[config.mk]
export PLATFORM = asap7
export DESIGN_NAME = hazard_scoreboard_flat
export DESIGN_NICKNAME = d
export VERILOG_FILES = /design/src/rtl/hazard_scoreboard_pkg.sv /design/src/rtl/hazard_scoreboard_if.sv /design/src/rtl/hazard_scoreboard_sb_entry.sv /design/src/rtl/hazard_scoreboard.sv /design/src/flat_wrapper.sv
export SDC_FILE = /design/constraint.sdc
export NUM_CORES = 1
export LEC_CHECK = 0
export ABC_AREA = 1
export BUFFER_PORTS_ARGS = -buffer_cell BUFx2_ASAP7_75t_R
export CAP_MARGIN = 0
export CORE_MARGIN = 1.5
export CORE_UTILIZATION = 61
export CORNER = BC
export DETAILED_ROUTE_END_ITERATION = 7
export PLACE_DENSITY = 0.9
export SKIP_LAST_GASP = 1
export SLEW_MARGIN = 20
export SYNTH_ARGS = -nofsm -noshare
export SYNTH_HDL_FRONTEND = slang
export SYNTH_HIERARCHICAL = 1
export SYNTH_MINIMUM_KEEP_SIZE = 0
export SYNTH_SLANG_ARGS = --single-unit
[constraint.sdc]
# times in ps, capacitances in fF
create_clock -name i_clk -period 450 [get_ports i_clk]
set_input_delay 22.5 -clock i_clk [delete_from_list [all_inputs] [get_ports i_clk]]
set_output_delay 22.5 -clock i_clk [all_outputs]
set_load 2 [all_outputs]
[src/rtl/hazard_scoreboard_pkg.sv]
// Shared latency-class encodings and helpers for the hazard scoreboard.
package hazard_scoreboard_pkg;

  typedef enum logic [1:0] {
    LAT_ALU  = 2'b00,
    LAT_LOAD = 2'b01,
    LAT_MUL  = 2'b10,
    LAT_RSVD = 2'b11
  } lat_class_e;

  localparam int REG_IDX_W = 5;

  // Cycles from issue until the result is forwardable; the reserved class behaves as ALU.
  function automatic int lat_of(input logic [1:0] cls, input int mul_lat);
    case (lat_class_e'(cls))
      LAT_LOAD: return 1;
      LAT_MUL:  return mul_lat;
      default:  return 0;
    endcase
  endfunction

endpackage

[src/rtl/hazard_scoreboard_if.sv]
// Decode-side issue request and scoreboard stall response bundle.
interface hazard_scoreboard_if
  import hazard_scoreboard_pkg::*;
#(
  parameter int NREG = 32
) ();
  logic                 issue_valid;
  logic                 rs1_used;
  logic                 rs2_used;
  logic [REG_IDX_W-1:0] rs1_d;
  logic [REG_IDX_W-1:0] rs2_d;
  logic [REG_IDX_W-1:0] rd_d;
  logic [1:0]           lat_class;
  logic                 flush_ex;
  logic                 stall;
  logic                 issue_fire;
  logic [NREG-1:0]      pending_mask;

  modport master (
    output issue_valid, rs1_used, rs2_used, rs1_d, rs2_d, rd_d, lat_class, flush_ex,
    input  stall, issue_fire, pending_mask
  );

  modport slave (
    input  issue_valid, rs1_used, rs2_used, rs1_d, rs2_d, rd_d, lat_class, flush_ex,
    output stall, issue_fire, pending_mask
  );
endinterface

[src/rtl/hazard_scoreboard_sb_entry.sv]
// One register's countdown until its in-flight result becomes forwardable.
module sb_entry #(
  parameter int CNT_W = 2
) (
  input  logic             i_clk,
  input  logic             i_rst,
  input  logic             i_load,
  input  logic [CNT_W-1:0] i_load_val,
  input  logic             i_clr,
  output logic [CNT_W-1:0] o_cnt
);
  logic [CNT_W-1:0] r_cnt;

  // A new issue beats a flush of the older writer to the same register.
  always_ff @(posedge i_clk) begin
    if (i_rst)               r_cnt <= '0;
    else if (i_load)         r_cnt <= i_load_val;
    else if (i_clr)          r_cnt <= '0;
    else if (r_cnt != '0)    r_cnt <= r_cnt - CNT_W'(1);
  end

  assign o_cnt = r_cnt;
endmodule

[src/rtl/hazard_scoreboard.sv]
// Tracks in-flight destination registers and raises a decode stall on RAW/WAW hazards.
module hazard_scoreboard
  import hazard_scoreboard_pkg::*;
#(
  parameter int NREG    = 32,
  parameter int MUL_LAT = 3,
  parameter int CNT_W   = 2
) (
  input  logic               i_clk,
  input  logic               i_rst,
  hazard_scoreboard_if.slave bus
);
  logic [NREG-1:0][CNT_W-1:0] w_cnt;
  logic [NREG-1:0]            w_pend;
  logic [CNT_W-1:0]           w_lat;
  logic                       w_raw1;
  logic                       w_raw2;
  logic                       w_waw;
  logic                       w_stall;
  logic                       w_fire;
  logic [REG_IDX_W-1:0]       r_last_rd;
  logic                       r_last_vld;

  assign w_lat = CNT_W'(lat_of(bus.lat_class, MUL_LAT));

  // x0 has no entry; its count reads as zero so it never stalls.
  assign w_cnt[0]  = '0;
  assign w_pend[0] = 1'b0;

  for (genvar g = 1; g < NREG; g++) begin : g_ent
    sb_entry #(.CNT_W(CNT_W)) u_ent (
      .i_clk      (i_clk),
      .i_rst      (i_rst),
      .i_load     (w_fire && (bus.rd_d == REG_IDX_W'(g))),
      .i_load_val (w_lat),
      .i_clr      (bus.flush_ex && r_last_vld && (r_last_rd == REG_IDX_W'(g))),
      .o_cnt      (w_cnt[g])
    );
    assign w_pend[g] = |w_cnt[g];
  end

  assign w_raw1  = bus.rs1_used && (bus.rs1_d != '0) && (w_cnt[bus.rs1_d] != '0);
  assign w_raw2  = bus.rs2_used && (bus.rs2_d != '0) && (w_cnt[bus.rs2_d] != '0);
  // An older write still landing after this one would clobber the younger result.
  assign w_waw   = (bus.rd_d != '0) && (w_cnt[bus.rd_d] > w_lat);
  assign w_stall = bus.issue_valid && (w_raw1 || w_raw2 || w_waw);
  assign w_fire  = bus.issue_valid && !w_stall;

  always_ff @(posedge i_clk) begin
    if (i_rst) begin
      r_last_vld <= 1'b0;
      r_last_rd  <= '0;
    end else begin
      r_last_vld <= w_fire && (bus.rd_d != '0);
      if (w_fire) r_last_rd <= bus.rd_d;
    end
  end

  assign bus.stall        = w_stall;
  assign bus.issue_fire   = w_fire;
  assign bus.pending_mask = w_pend;
endmodule

[src/flat_wrapper.sv]
// flat-port wrapper written by rule: the top's interface ports become plain ports
module hazard_scoreboard_flat import hazard_scoreboard_pkg::*;
#(
  parameter int NREG    = 32,
  parameter int MUL_LAT = 3,
  parameter int CNT_W   = 2
)
  (i_clk, i_rst, bus_issue_valid, bus_rs1_used, bus_rs2_used, bus_rs1_d, bus_rs2_d, bus_rd_d, bus_lat_class, bus_flush_ex, bus_stall, bus_issue_fire, bus_pending_mask);
  hazard_scoreboard_if #(.NREG(NREG)) bus_i ();
  input  logic i_clk;
  input  logic i_rst;
  input wire logic [$bits(bus_i.issue_valid)-1:0] bus_issue_valid;
  input wire logic [$bits(bus_i.rs1_used)-1:0] bus_rs1_used;
  input wire logic [$bits(bus_i.rs2_used)-1:0] bus_rs2_used;
  input wire logic [$bits(bus_i.rs1_d)-1:0] bus_rs1_d;
  input wire logic [$bits(bus_i.rs2_d)-1:0] bus_rs2_d;
  input wire logic [$bits(bus_i.rd_d)-1:0] bus_rd_d;
  input wire logic [$bits(bus_i.lat_class)-1:0] bus_lat_class;
  input wire logic [$bits(bus_i.flush_ex)-1:0] bus_flush_ex;
  output wire logic [$bits(bus_i.stall)-1:0] bus_stall;
  output wire logic [$bits(bus_i.issue_fire)-1:0] bus_issue_fire;
  output wire logic [$bits(bus_i.pending_mask)-1:0] bus_pending_mask;
  assign bus_i.issue_valid = bus_issue_valid;
  assign bus_i.rs1_used = bus_rs1_used;
  assign bus_i.rs2_used = bus_rs2_used;
  assign bus_i.rs1_d = bus_rs1_d;
  assign bus_i.rs2_d = bus_rs2_d;
  assign bus_i.rd_d = bus_rd_d;
  assign bus_i.lat_class = bus_lat_class;
  assign bus_i.flush_ex = bus_flush_ex;
  assign bus_stall = bus_i.stall;
  assign bus_issue_fire = bus_i.issue_fire;
  assign bus_pending_mask = bus_i.pending_mask;
  hazard_scoreboard #(.NREG(NREG), .MUL_LAT(MUL_LAT), .CNT_W(CNT_W)) u_core (.i_clk(i_clk), .i_rst(i_rst), .bus(bus_i));
endmodule
==> results of run 1 <==
==> metal layers <==
layer | routed length, um | global-route usage (%) | share of wire [%]
M4 | 222 | 2.125 | 9.5
M6 | 0 | 0 | 0
M7 | 0 | 0 | 0
M2 | 851 | 23.81 | 37
M3 | 1213 | 23.17 | 52
M5 | 41 | 1.865 | 1.8
==> synthesized netlist by cell type <==
cell type | instances | area [um2]
NAND2x1 | 195 | 17.06
BUFx4f | 1 | 0.1166
AND5x1 | 7 | 0.8165
OR2x2 | 21 | 1.837
AOI22x1 | 46 | 6.707
AND2x2 | 3 | 0.2624
NAND3x1 | 47 | 7.538
OAI22x1 | 6 | 0.8748
NOR3x2 | 9 | 2.624
TIELOx1 | 1 | 0.04374
OR4x1 | 1 | 0.1021
BUFx2 | 33 | 2.406
DFFHQNx1 | 68 | 19.83
NAND2x2 | 35 | 5.103
XNOR2x2 | 1 | 0.1604
NOR2x1 | 72 | 6.299
NAND3x2 | 1 | 0.2916
AOI211x1 | 1 | 0.1750
INVx1 | 79 | 3.455
OAI21x1 | 64 | 7.465
AND2x4 | 1 | 0.1458
BUFx3 | 4 | 0.3499
AND3x1 | 32 | 2.799
BUFx12f | 3 | 0.7873
BUFx6f | 6 | 0.8748
OA21x2 | 3 | 0.3062
AOI21x1 | 71 | 8.281
INVx2 | 35 | 2.041
INVx3 | 62 | 4.520
NOR2x2 | 39 | 5.686
NOR3x1 | 9 | 1.443
INVx6 | 2 | 0.2333
==> power by group through the flow <==
stage / combinational [mW] / sequential [mW] / clock, mW
6_report: 0.440 / 0.348 / 0.217
4_1_cts: 0.439 / 0.348 / 0.216
2_1_floorplan: 0.385 / 0.351 / 0
3_3_place_gp: 0.433 / 0.357 / 0
3_5_place_dp: 0.437 / 0.357 / 0
5_1_grt: 0.457 / 0.351 / 0.223
==> cells in the final DEF (no fill, tap or decap), drive strengths merged <==
cell | synthesis | routed
TIELO | 1 | 1
NAND3 | 48 | 48
OAI22 | 6 | 6
OR4 | 1 | 1
NOR2 | 111 | 111
OR2 | 21 | 21
AND2 | 4 | 4
INV | 178 | 179
AND3 | 32 | 32
DFFHQN | 68 | 68
OA21 | 3 | 3
AND5 | 7 | 7
BUF | 47 | 77
OAI21 | 64 | 64
XNOR2 | 1 | 1
AOI211 | 1 | 1
AOI22 | 46 | 46
NOR3 | 18 | 18
NAND2 | 230 | 230
AOI21 | 71 | 71
==> flip-flops by register name, indices dropped and copies added, names as in the netlist <==
register,count
u_core/g_ent.u_ent/o_cnt,62
u_core/r_last_rd,5
u_core/r_last_vld,1
==> cell type report <==
cell class / instances / area share (%)
multi-input cells: 664 / 65.59
repair buffers: 62 / 3.977
well taps: 98 / 2.467
tie cells: 1 / 0.03776
inverters: 178 / 8.848
clock inverters: 1 / 0.06293
clock buffers: 15 / 1.901
flip-flops and latches: 68 / 17.12
==> stage by stage <==
step	total power [mW]	hold slack, ps	instance area [um2]
detailed placement	0.7949	47.70	113.5
floorplan	0.7363	28.08	110.6
finish	1.005	2.549	115.8
global route	1.031	1.049	115.8
global placement	0.7899	47.20	113.5
CTS	1.003	0.8066	115.8
==> cell families after synthesis <==
group / after synthesis
simple gates: 472
xor+xnor: 1
flops: 68
buf+inv: 225
compound gates: 191
other cells: 1
==> critical path: stages (launching register included) <==
cell and delay (ps):
DFFHQNx1 53, INVx3 16, INVx1 9, NAND2x1 18, NAND2x1 10, NAND2x1 13, OAI21x1 9, NAND2x1 12
OAI21x1 9, NOR2x1 9, OAI21x1 15, INVx2 11, NOR2x2 23, NAND2x2 38, BUFx3 41, INVx2 7
BUFx2 16
==> final timing paths <==
path                                                start                                           to  slack, ps  cells after the start
max          u_core/g_ent[16].u_ent/o_cnt[0]$_SDFFE_PP0P_                               bus_issue_fire         54                     16
min                                           bus_rd_d[3]             u_core/r_last_rd[3]$_SDFFE_PP0P_          3                      3
max reg2reg  u_core/g_ent[16].u_ent/o_cnt[0]$_SDFFE_PP0P_  u_core/g_ent[1].u_ent/o_cnt[1]$_SDFFE_PP0P_         77                     19
min reg2reg              u_core/r_last_rd[4]$_SDFFE_PP0P_             u_core/r_last_rd[4]$_SDFFE_PP0P_         51                      3
==> flow_summary_export.csv, run 1 <==
group,metric,value,unit
yosys,syn-num-nets,981,
power_and_ir_drop,p_int,567.4,uW
finish,area_growth,4.705,%
sta,drv_slew,0,
sta,rsz0062_at_grt,"no",
yosys,synth-warning-count,64,
die,row_count,49,
finish,n_antenna_cell,0,
routing,via_per_inst,7.224,
yosys,synth-seq-cells,68,
power_and_ir_drop,comb_power_share,43.7,%
yosys,synth_seq_area_share,17.92,%
clocking,path_clk_slew,17,ps
setup_path,crit_arrival,373,ps
placement,dpl.cell_count,1070,
yosys,synthSimpleGateAreaFrac,47.01,%
yosys,ys_types,32,
power_and_ir_drop,seqPwrFrac,34.7,%
sta,skew,3.877,ps
routing,vias,7852,
clocking,htreeDepth,3,
routing,wl,2329,um
sta,fin_crit,395.9,ps
yosys,synth_compound_area_share,21.52,%
grt,grt_pass1_vias,7274,
power_and_ir_drop,clock_power_share,21.6,%
sta,fmax,2.526,GHz
power_and_ir_drop,p_per_area,8675,nW/um2
clocking,cts_tree,"built",
run_status,outcome,"complete, no violations",
power_and_ir_drop,vdd_drop_max,0.002574,V
power_and_ir_drop,swShare,43.53,%
yosys,synth_comb_area_leader,"simple AND/OR/NAND/NOR gates",
die,core,177.9,um2
grt,grt_usage,10.63,%
clocking,cts_buffer_depth,2,
routing,post_drt_wl_per_cell,2.143,um
sta,setup_violations,0,
power_and_ir_drop,p_leak,76.18,nW
setup_path,crit_type,"flip-flop to output port",
die,die_y,16.47,um
clocking,cts-resized-gates,0,
placement,place_congestion,0.6255,
clocking,cts_hold_buf,1,
finish,seqCellArea,19.83,um2
setup_path,startpoint_type,"flip-flop",
power_and_ir_drop,switchingPower,437.4,uW
finish,multi_input_area,75.98,um2
finish,fin_nets,1007,
sta,finalHoldViolCount,0,
placement,dp_hpwl,1841,um
setup_path,crit_fanout,9,
yosys,syn_area,110.6,um2
routing,ant_nets,0,
yosys,synth_fa_ha_area_share,0,%
sta,setup_ws,54.12,ps
setup_path,cp_data_required_time,428,ps
finish,layout-drive-gt1-share,29.32,%
die,io_pins,57,
die,die-area,271.2,um2
yosys,synthXorXnorAreaFrac,0.1450,%
clocking,cts_made_buffers,9,
sta,worst_pin_slew,141.4,ps
grt,grt.overflow.total,0,
yosys,syn_inst,958,
sta,fin_crit_sh,87.97,%
setup_path,cp-end-kind,"output port",
routing,drtIter0Drc,129,
sta,fin_setup_tns,0,ps
grt,grt_pass1_wl,3651,um
yosys,synth_area_per_cell,0.1155,um2
routing,drc,0,
grt,grt_max_degree,38,
run,maxCapViolations,0,
clocking,clk_latency,49,ps
finish,num-fill-cells,926,
clocking,cts_num_sinks,68,
die,die_width,16.47,um
finish,final_util,65.12,%
finish,instances_no_fill,1087,
sta,slew_headroom,55.82,%
hold_path,holdCritPathClass,"input pin to flip-flop",
placement,port_buffers,55,
die,initial_core_util,62.19,%
placement,place_ws,39.93,ps
clocking,root_buffer,"BUFx4",
clocking,postCtsSetupRepairBufs,0,
routing,dr.pass1.iters,4,
(Power assumes the default switching activity.)
==> run 2: changes to the inputs <==
- ABC_CLOCK_PERIOD_IN_PS: unset -> 450
- RECOVER_POWER: unset -> 25
- SETUP_SLACK_MARGIN: unset -> 20.0
==> run 2 against run 1 <==
Wire length is essentially flat. Worst hold slack worse by 0.37 ps. Clock skew is 0.082 ps higher. Sequential share of layout area rose by 0.10 points. Clock power hardly changed. Cell count unchanged. Critical path type unchanged. Fmax up 0.17%. First-iteration DRC count decreased by 2.3%. Setup slack better by 0.66 ps. Die area stayed put.
==> flow_summary_export.csv, run 2 (synthesis gave the netlist of run 1 again) <==
group,metric,value,unit
run_status,outcome,"complete, no violations",
power_and_ir_drop,p_per_area,8656,nW/um2
sta,fmax,2.530,GHz
routing,post_drt_wl_per_cell,2.141,um
routing,ant_nets,0,
die,io_pins,57,
die,die_y,16.47,um
setup_path,slowest_delay,50,ps
sta,rsz0062_at_grt,"no",
sta,fin_crit,395.2,ps
power_and_ir_drop,clock_power_share,21.7,%
finish,layout_commonest_cell,"NAND2x1",
die,die-area,271.2,um2
finish,num-fill-cells,942,
routing,wl_m2,847,um
clocking,cts_made_buffers,9,
power_and_ir_drop,p_leak,75.32,nW
setup_path,cp-end-kind,"output port",
die,row_count,49,
finish,final_cell_mix,"195 x NAND2x1, 103 x INVx1, 72 x NOR2x1, 71 x AOI21x1, 68 x DFFHQNx1",
setup_path,startpoint_type,"flip-flop",
hold_path,holdCritPathClass,"input pin to flip-flop",
routing,drc,0,
routing,drtIter0Drc,126,
die,die_width,16.47,um
finish,multi_input_area,75.98,um2
routing,wl,2327,um
power_and_ir_drop,vdd_drop_max,0.002440,V
finish,instances_no_fill,1087,
clocking,htreeDepth,3,
setup_path,crit_fanout,9,
routing,dr_wl_m4,227,um
sta,fin_crit_sh,87.83,%
finish,largest_reg_flops,62,
clocking,path_clk_slew,18,ps
die,initial_core_util,62.19,%
die,core,177.9,um2
finish,layout-drive-gt1-share,26.90,%
sta,fin_setup_tns,0,ps
clocking,root_buffer,"BUFx4",
grt,grt_max_degree,38,
hold_path,hp-start,"bus_rd_d[3]",
placement,port_buffers,55,
setup_path,cpLargestDelayFamily,"simple AND/OR/NAND/NOR gates",
routing,dr.pass1.iters,4,
sta,slew_headroom,55.94,%
power_and_ir_drop,comb_power_share,43.9,%
setup_path,r2r_slack,75,ps
hold_path,hold_depth,3,
placement,placed_area,113.5,um2
setup_path,r2r_cells,18,
clocking,cts_num_sinks,68,
routing,route.m3.wl,1207,um
finish,seqCellArea,19.83,um2
hold_path,min_to,"u_core/r_last_rd[3]$_SDFFE_PP0P_",
finish,fin_nets,1007,
clocking,postCtsSetupRepairBufs,0,
grt,grt_pass1_vias,7274,
finish,area_growth,4.072,%
finish,n_antenna_cell,0,
placement,dp_hpwl,1841,um
setup_path,worstPathCellList,"INVx1 -> NOR2x1 -> OA21x2 -> NAND3x1 -> AOI21x1 -> AOI21x1 -> NAND2x1 -> NAND2x2 -> NOR2x2 -> NAND2x2 -> BUFx3 -> INVx2 -> BUFx2",
routing,via_per_inst,7.202,
placement,dpl.cell_count,1070,
sta,skew,3.959,ps
clocking,cts_buffer_depth,2,
setup_path,crit-reg2reg-capture,"u_core/g_ent[1].u_ent/o_cnt[1]$_SDFFE_PP0P_",
sta,drv_slew,0,
power_and_ir_drop,switchingPower,431.8,uW
power_and_ir_drop,p_int,564.8,uW
routing,vias,7829,
sta,finalHoldViolCount,0,
clocking,clk_latency,49,ps
setup_path,cp_slowest_cell,"DFFHQNx1",
setup_path,crit_type,"flip-flop to output port",
power_and_ir_drop,swShare,43.32,%
setup_path,r2r_start,"u_core/g_ent[17].u_ent/o_cnt[0]$_SDFFE_PP0P_",
setup_path,crit_arrival,373,ps
sta,worst_pin_slew,141.0,ps
finish,final_cell_area,115.1,um2
setup_path,cp_data_required_time,428,ps
sta,setup_violations,0,
grt,grt_pass1_wl,3651,um
run,maxCapViolations,0,
setup_path,cp_num_buf_inv,4,
power_and_ir_drop,total_power,996.6,uW
clocking,cts_tree,"built",
grt,grt.overflow.total,0,
placement,place_congestion,0.6255,
finish,final_util,64.72,%
power_and_ir_drop,seqPwrFrac,34.4,%
grt,grt_usage,10.63,%
[run 2: cell count changes in the layout (fill, tap and decap cells not counted)]
cell	delta
INVx1	+24
INVx3	-24
[run 2: layer usage]
metal  track usage, %  vias up  share of wire, %
M7                  0        -                 0
M5              1.865        2               1.8
M2              23.81     4257                36
M4              2.125       51               9.8
M1                  -     3057                 -
M6                  0        0             0.086
M3              23.17      462                52
[run 2: tightest hold or removal path, stage by stage]
cell	delay [ps]
BUFx2	17
NAND3x1	14
AOI21x1	7
[run 2: through the flow]
stage          hold WS, ps  worst slack (ps)
2_1_floorplan        28.08             111.7
3_3_place_gp         47.20             49.04
3_5_place_dp         47.70             39.93
4_1_cts             0.8066             61.64
5_1_grt              1.049             43.53
6_report             2.174             54.78
[run 2: how the worst max path moves through the flow]
stage / start / end / cells past startpoint
after global routing: u_core/g_ent[17].u_ent/o_cnt[0]$_SDFFE_PP0P_ / bus_issue_fire / 15
final: u_core/g_ent[4].u_ent/o_cnt[0]$_SDFFE_PP0P_ / bus_issue_fire / 13
after CTS: u_core/g_ent[16].u_ent/o_cnt[0]$_SDFFE_PP0P_ / bus_issue_fire / 16
after floorplan: bus_lat_class[1] / u_core/g_ent[1].u_ent/o_cnt[0]$_SDFFE_PP0P_ / 15
after detailed placement: bus_rd_d[0] / u_core/g_ent[3].u_ent/o_cnt[0]$_SDFFE_PP0P_ / 19
after global placement: bus_rd_d[0] / u_core/g_ent[3].u_ent/o_cnt[0]$_SDFFE_PP0P_ / 19
[run 2: final cells by class]
| cell class | instances | share of cell area, % |
|---|---|---|
| flip-flops and latches | 68 | 17.22 |
| tie cells | 1 | 0.03799 |
| clock inverters | 1 | 0.06332 |
| well taps | 98 | 2.482 |
| multi-input cells | 664 | 65.99 |
| inverters | 178 | 8.294 |
| clock buffers | 15 | 1.912 |
| repair buffers | 62 | 4.002 |
[run 2: repair_timing]
action                     in CTS  in global routing
gates resized for setup         0                  0
hold buffers                    1                  0
hold endpoints to repair        1                  0
setup endpoints to repair       0                  0
[run 2: power by group through the flow]
stage / registers, mW / logic, mW / clock network, mW
after floorplan: 0.351 / 0.385 / 0
final: 0.343 / 0.437 / 0.216
after global routing: 0.345 / 0.455 / 0.223
after detailed placement: 0.357 / 0.437 / 0
after global placement: 0.357 / 0.433 / 0
after CTS: 0.348 / 0.439 / 0.216
==> run 3: changes to the inputs <==
- ABC_CLOCK_PERIOD_IN_PS: 450 -> 406
- BUFFER_PORTS_ARGS: -buffer_cell BUFx2_ASAP7_75t_R -> -buffer_cell BUFx4_ASAP7_75t_R
- clock period: 450 -> 406 ps (I/O delays scaled with it)
==> run 3 against run 2 <==
Flip-flop and latch count stayed put. Cell count is 0.37% higher. Critical path depth is 4 higher. Clock-buffer cell count is 1 higher. Global-route usage is 0.20 points higher. Clock power is 21% higher. Via count is 0.10% higher. Wire length is 1.4% higher. Register-to-register slack worse by 24 ps. Largest cell class unchanged. Largest power group unchanged. Combinational power is 17% higher. Setup slack worse by 3.9 ps. Final area is 2.0% higher.
==> flow_summary_export.csv, run 3 (synthesis gave the netlist of run 1 again) <==
group,metric,value,unit
run_status,outcome,"complete, no violations",
sta,fin_crit_sh,87.46,%
sta,rsz0062_at_grt,"no",
setup_path,slowest_delay,51,ps
sta,fmax,2.816,GHz
routing,wl_m2,852,um
run,maxCapViolations,0,
placement,port_buffers,55,
power_and_ir_drop,swShare,41.73,%
routing,via_per_inst,7.183,
finish,final_cell_mix,"195 x NAND2x1, 103 x INVx1, 72 x NOR2x1, 71 x AOI21x1, 68 x DFFHQNx1",
clocking,root_buffer,"BUFx4",
routing,dr_wl_m4,226,um
finish,num-fill-cells,927,
grt,grt.overflow.total,0,
routing,top_layer,"M5",
power_and_ir_drop,vdd_drop_max,0.003167,V
clocking,clk_latency,49,ps
die,core,177.9,um2
setup_path,cp_slowest_cell,"DFFHQNx1",
clocking,path_clk_slew,18,ps
finish,multi_input_area,75.98,um2
sta,drv_slew,0,
die,die_width,16.47,um
hold_path,holdCritPathClass,"input pin to flip-flop",
finish,n_antenna_cell,0,
power_and_ir_drop,clock_power_share,22.8,%
finish,layout-drive-gt1-share,27.19,%
routing,wl,2360,um
die,initial_core_util,62.19,%
power_and_ir_drop,comb_power_share,44.2,%
setup_path,cp-end-kind,"flip-flop",
power_and_ir_drop,p_int,671.3,uW
routing,ant_nets,0,
sta,skew,3.452,ps
die,die_y,16.47,um
routing,drtIter0Drc,121,
routing,route.m3.wl,1227,um
routing,drc,0,
finish,fin_nets,1011,
power_and_ir_drop,switchingPower,480.8,uW
setup_path,crit_fanout,17,
finish,layout_commonest_cell,"NAND2x1",
die,row_count,49,
power_and_ir_drop,seqPwrFrac,33.0,%
setup_path,crit_type,"flip-flop to flip-flop",
placement,place_congestion,0.6275,
power_and_ir_drop,p_per_area,9811,nW/um2
grt,grt_usage,10.83,%
sta,finalHoldViolCount,0,
finish,largest_reg_flops,62,
die,die-area,271.2,um2
sta,fin_crit,355.1,ps
sta,setup_violations,0,
setup_path,path_common_cell,"OAI21x1",
sta,whs,7.244,ps
power_and_ir_drop,p_leak,77.91,nW
setup_path,worstPathCellList,"INVx1 -> OR2x2 -> NAND2x1 -> NAND2x1 -> OAI21x1 -> NAND2x1 -> OAI21x1 -> NOR2x1 -> OAI21x1 -> INVx2 -> NOR2x2 -> NAND3x2 -> NOR2x1 -> NOR2x2 -> INVx2 -> OAI21x1 -> AOI21x1",
clocking,cts_buffer_depth,2,
setup_path,cp_data_required_time,444,ps
setup_path,crit_arrival,393,ps
clocking,cts_num_sinks,68,
grt,grt_pass1_wl,3711,um
clocking,htreeDepth,3,
finish,seqCellArea,19.83,um2
sta,worst_pin_slew,113.1,ps
finish,area_growth,6.155,%
placement,dp_hpwl,1868,um
routing,vias,7837,
setup_path,r2r_slack,51,ps
grt,grt_pass1_vias,7451,
sta,slew_headroom,64.65,%
setup_path,startpoint_type,"flip-flop",
clocking,cts_made_buffers,9,
routing,dr.pass1.iters,4,
die,io_pins,57,
sta,fin_setup_tns,0,ps
routing,post_drt_wl_per_cell,2.163,um
clocking,cts_tree,"built",
grt,grt_max_degree,38,
## run 3: cell types whose count changed in the layout (fill, tap and decap cells not counted), sizes merged
cell  before  now
INV      179  178
BUF       77   82
## run 3: what timing repair did
action / 4_1_cts / 5_1_grt
setup buffers: 0 / 1
hold endpoints to repair: 1 / 1
hold buffers: 1 / 1
setup endpoints to repair: 0 / 1
gates resized for setup: 0 / 0
## run 3: path summary, 6_finish.rpt
path         cells after the start                                            to                                    startpoint
min reg2reg                      3              u_core/r_last_rd[4]$_SDFFE_PP0P_              u_core/r_last_rd[4]$_SDFFE_PP0P_
max reg2reg                     17  u_core/g_ent[24].u_ent/o_cnt[1]$_SDFFE_PP0P_  u_core/g_ent[17].u_ent/o_cnt[0]$_SDFFE_PP0P_
max                             17  u_core/g_ent[24].u_ent/o_cnt[1]$_SDFFE_PP0P_  u_core/g_ent[17].u_ent/o_cnt[0]$_SDFFE_PP0P_
min                              3              u_core/r_last_rd[1]$_SDFFE_PP0P_                                   bus_rd_d[1]
## run 3: power groups by stage
stage	logic [mW]	clock network, mW	registers, mW
finish	0.510	0.262	0.380
global route	0.530	0.270	0.383
CTS	0.511	0.262	0.386
detailed placement	0.509	0	0.396
global placement	0.505	0	0.395
floorplan	0.427	0	0.389
## run 3: through the flow
stage	instance area [um2]	setup WS (ps)	std cells	utilization [%]	total power, mW
finish	117.4	50.93	1091	66.02	1.152
global route	117.4	43.26	1091	66.02	1.183
CTS	118.0	30.86	1089	66.32	1.159
detailed placement	115.4	45.22	1072	64.86	0.9055
global placement	115.4	46.86	1072	64.86	0.9003
floorplan	110.6	69.88	958	-	0.8161
## run 3: critical path, delay by kind of cell, from the launching register on
family,cells,cell delay (ps)
AND/OR/NAND/NOR,9,180
AO/OA/AOI/OAI,5,62
flip-flops,1,51
buffers and inverters,3,41
## run 3: layout make-up
cell class,count,area share (%)
clock buffers,16,2.148
inverters,178,8.132
multi-input cells,664,64.69
flip-flops and latches,68,16.88
well taps,98,2.433
tie cells,1,0.03724
repair buffers,66,5.673
## run 3: routing by layer
| metal | track usage, % | vias to the layer above |
|---|---|---|
| M6 | 0 | 0 |
| M2 | 23.59 | 4259 |
| M3 | 23.38 | 455 |
| M1 | - | 3067 |
| M4 | 2.549 | 56 |
| M5 | 2.578 | 0 |
| M7 | 0 | - |
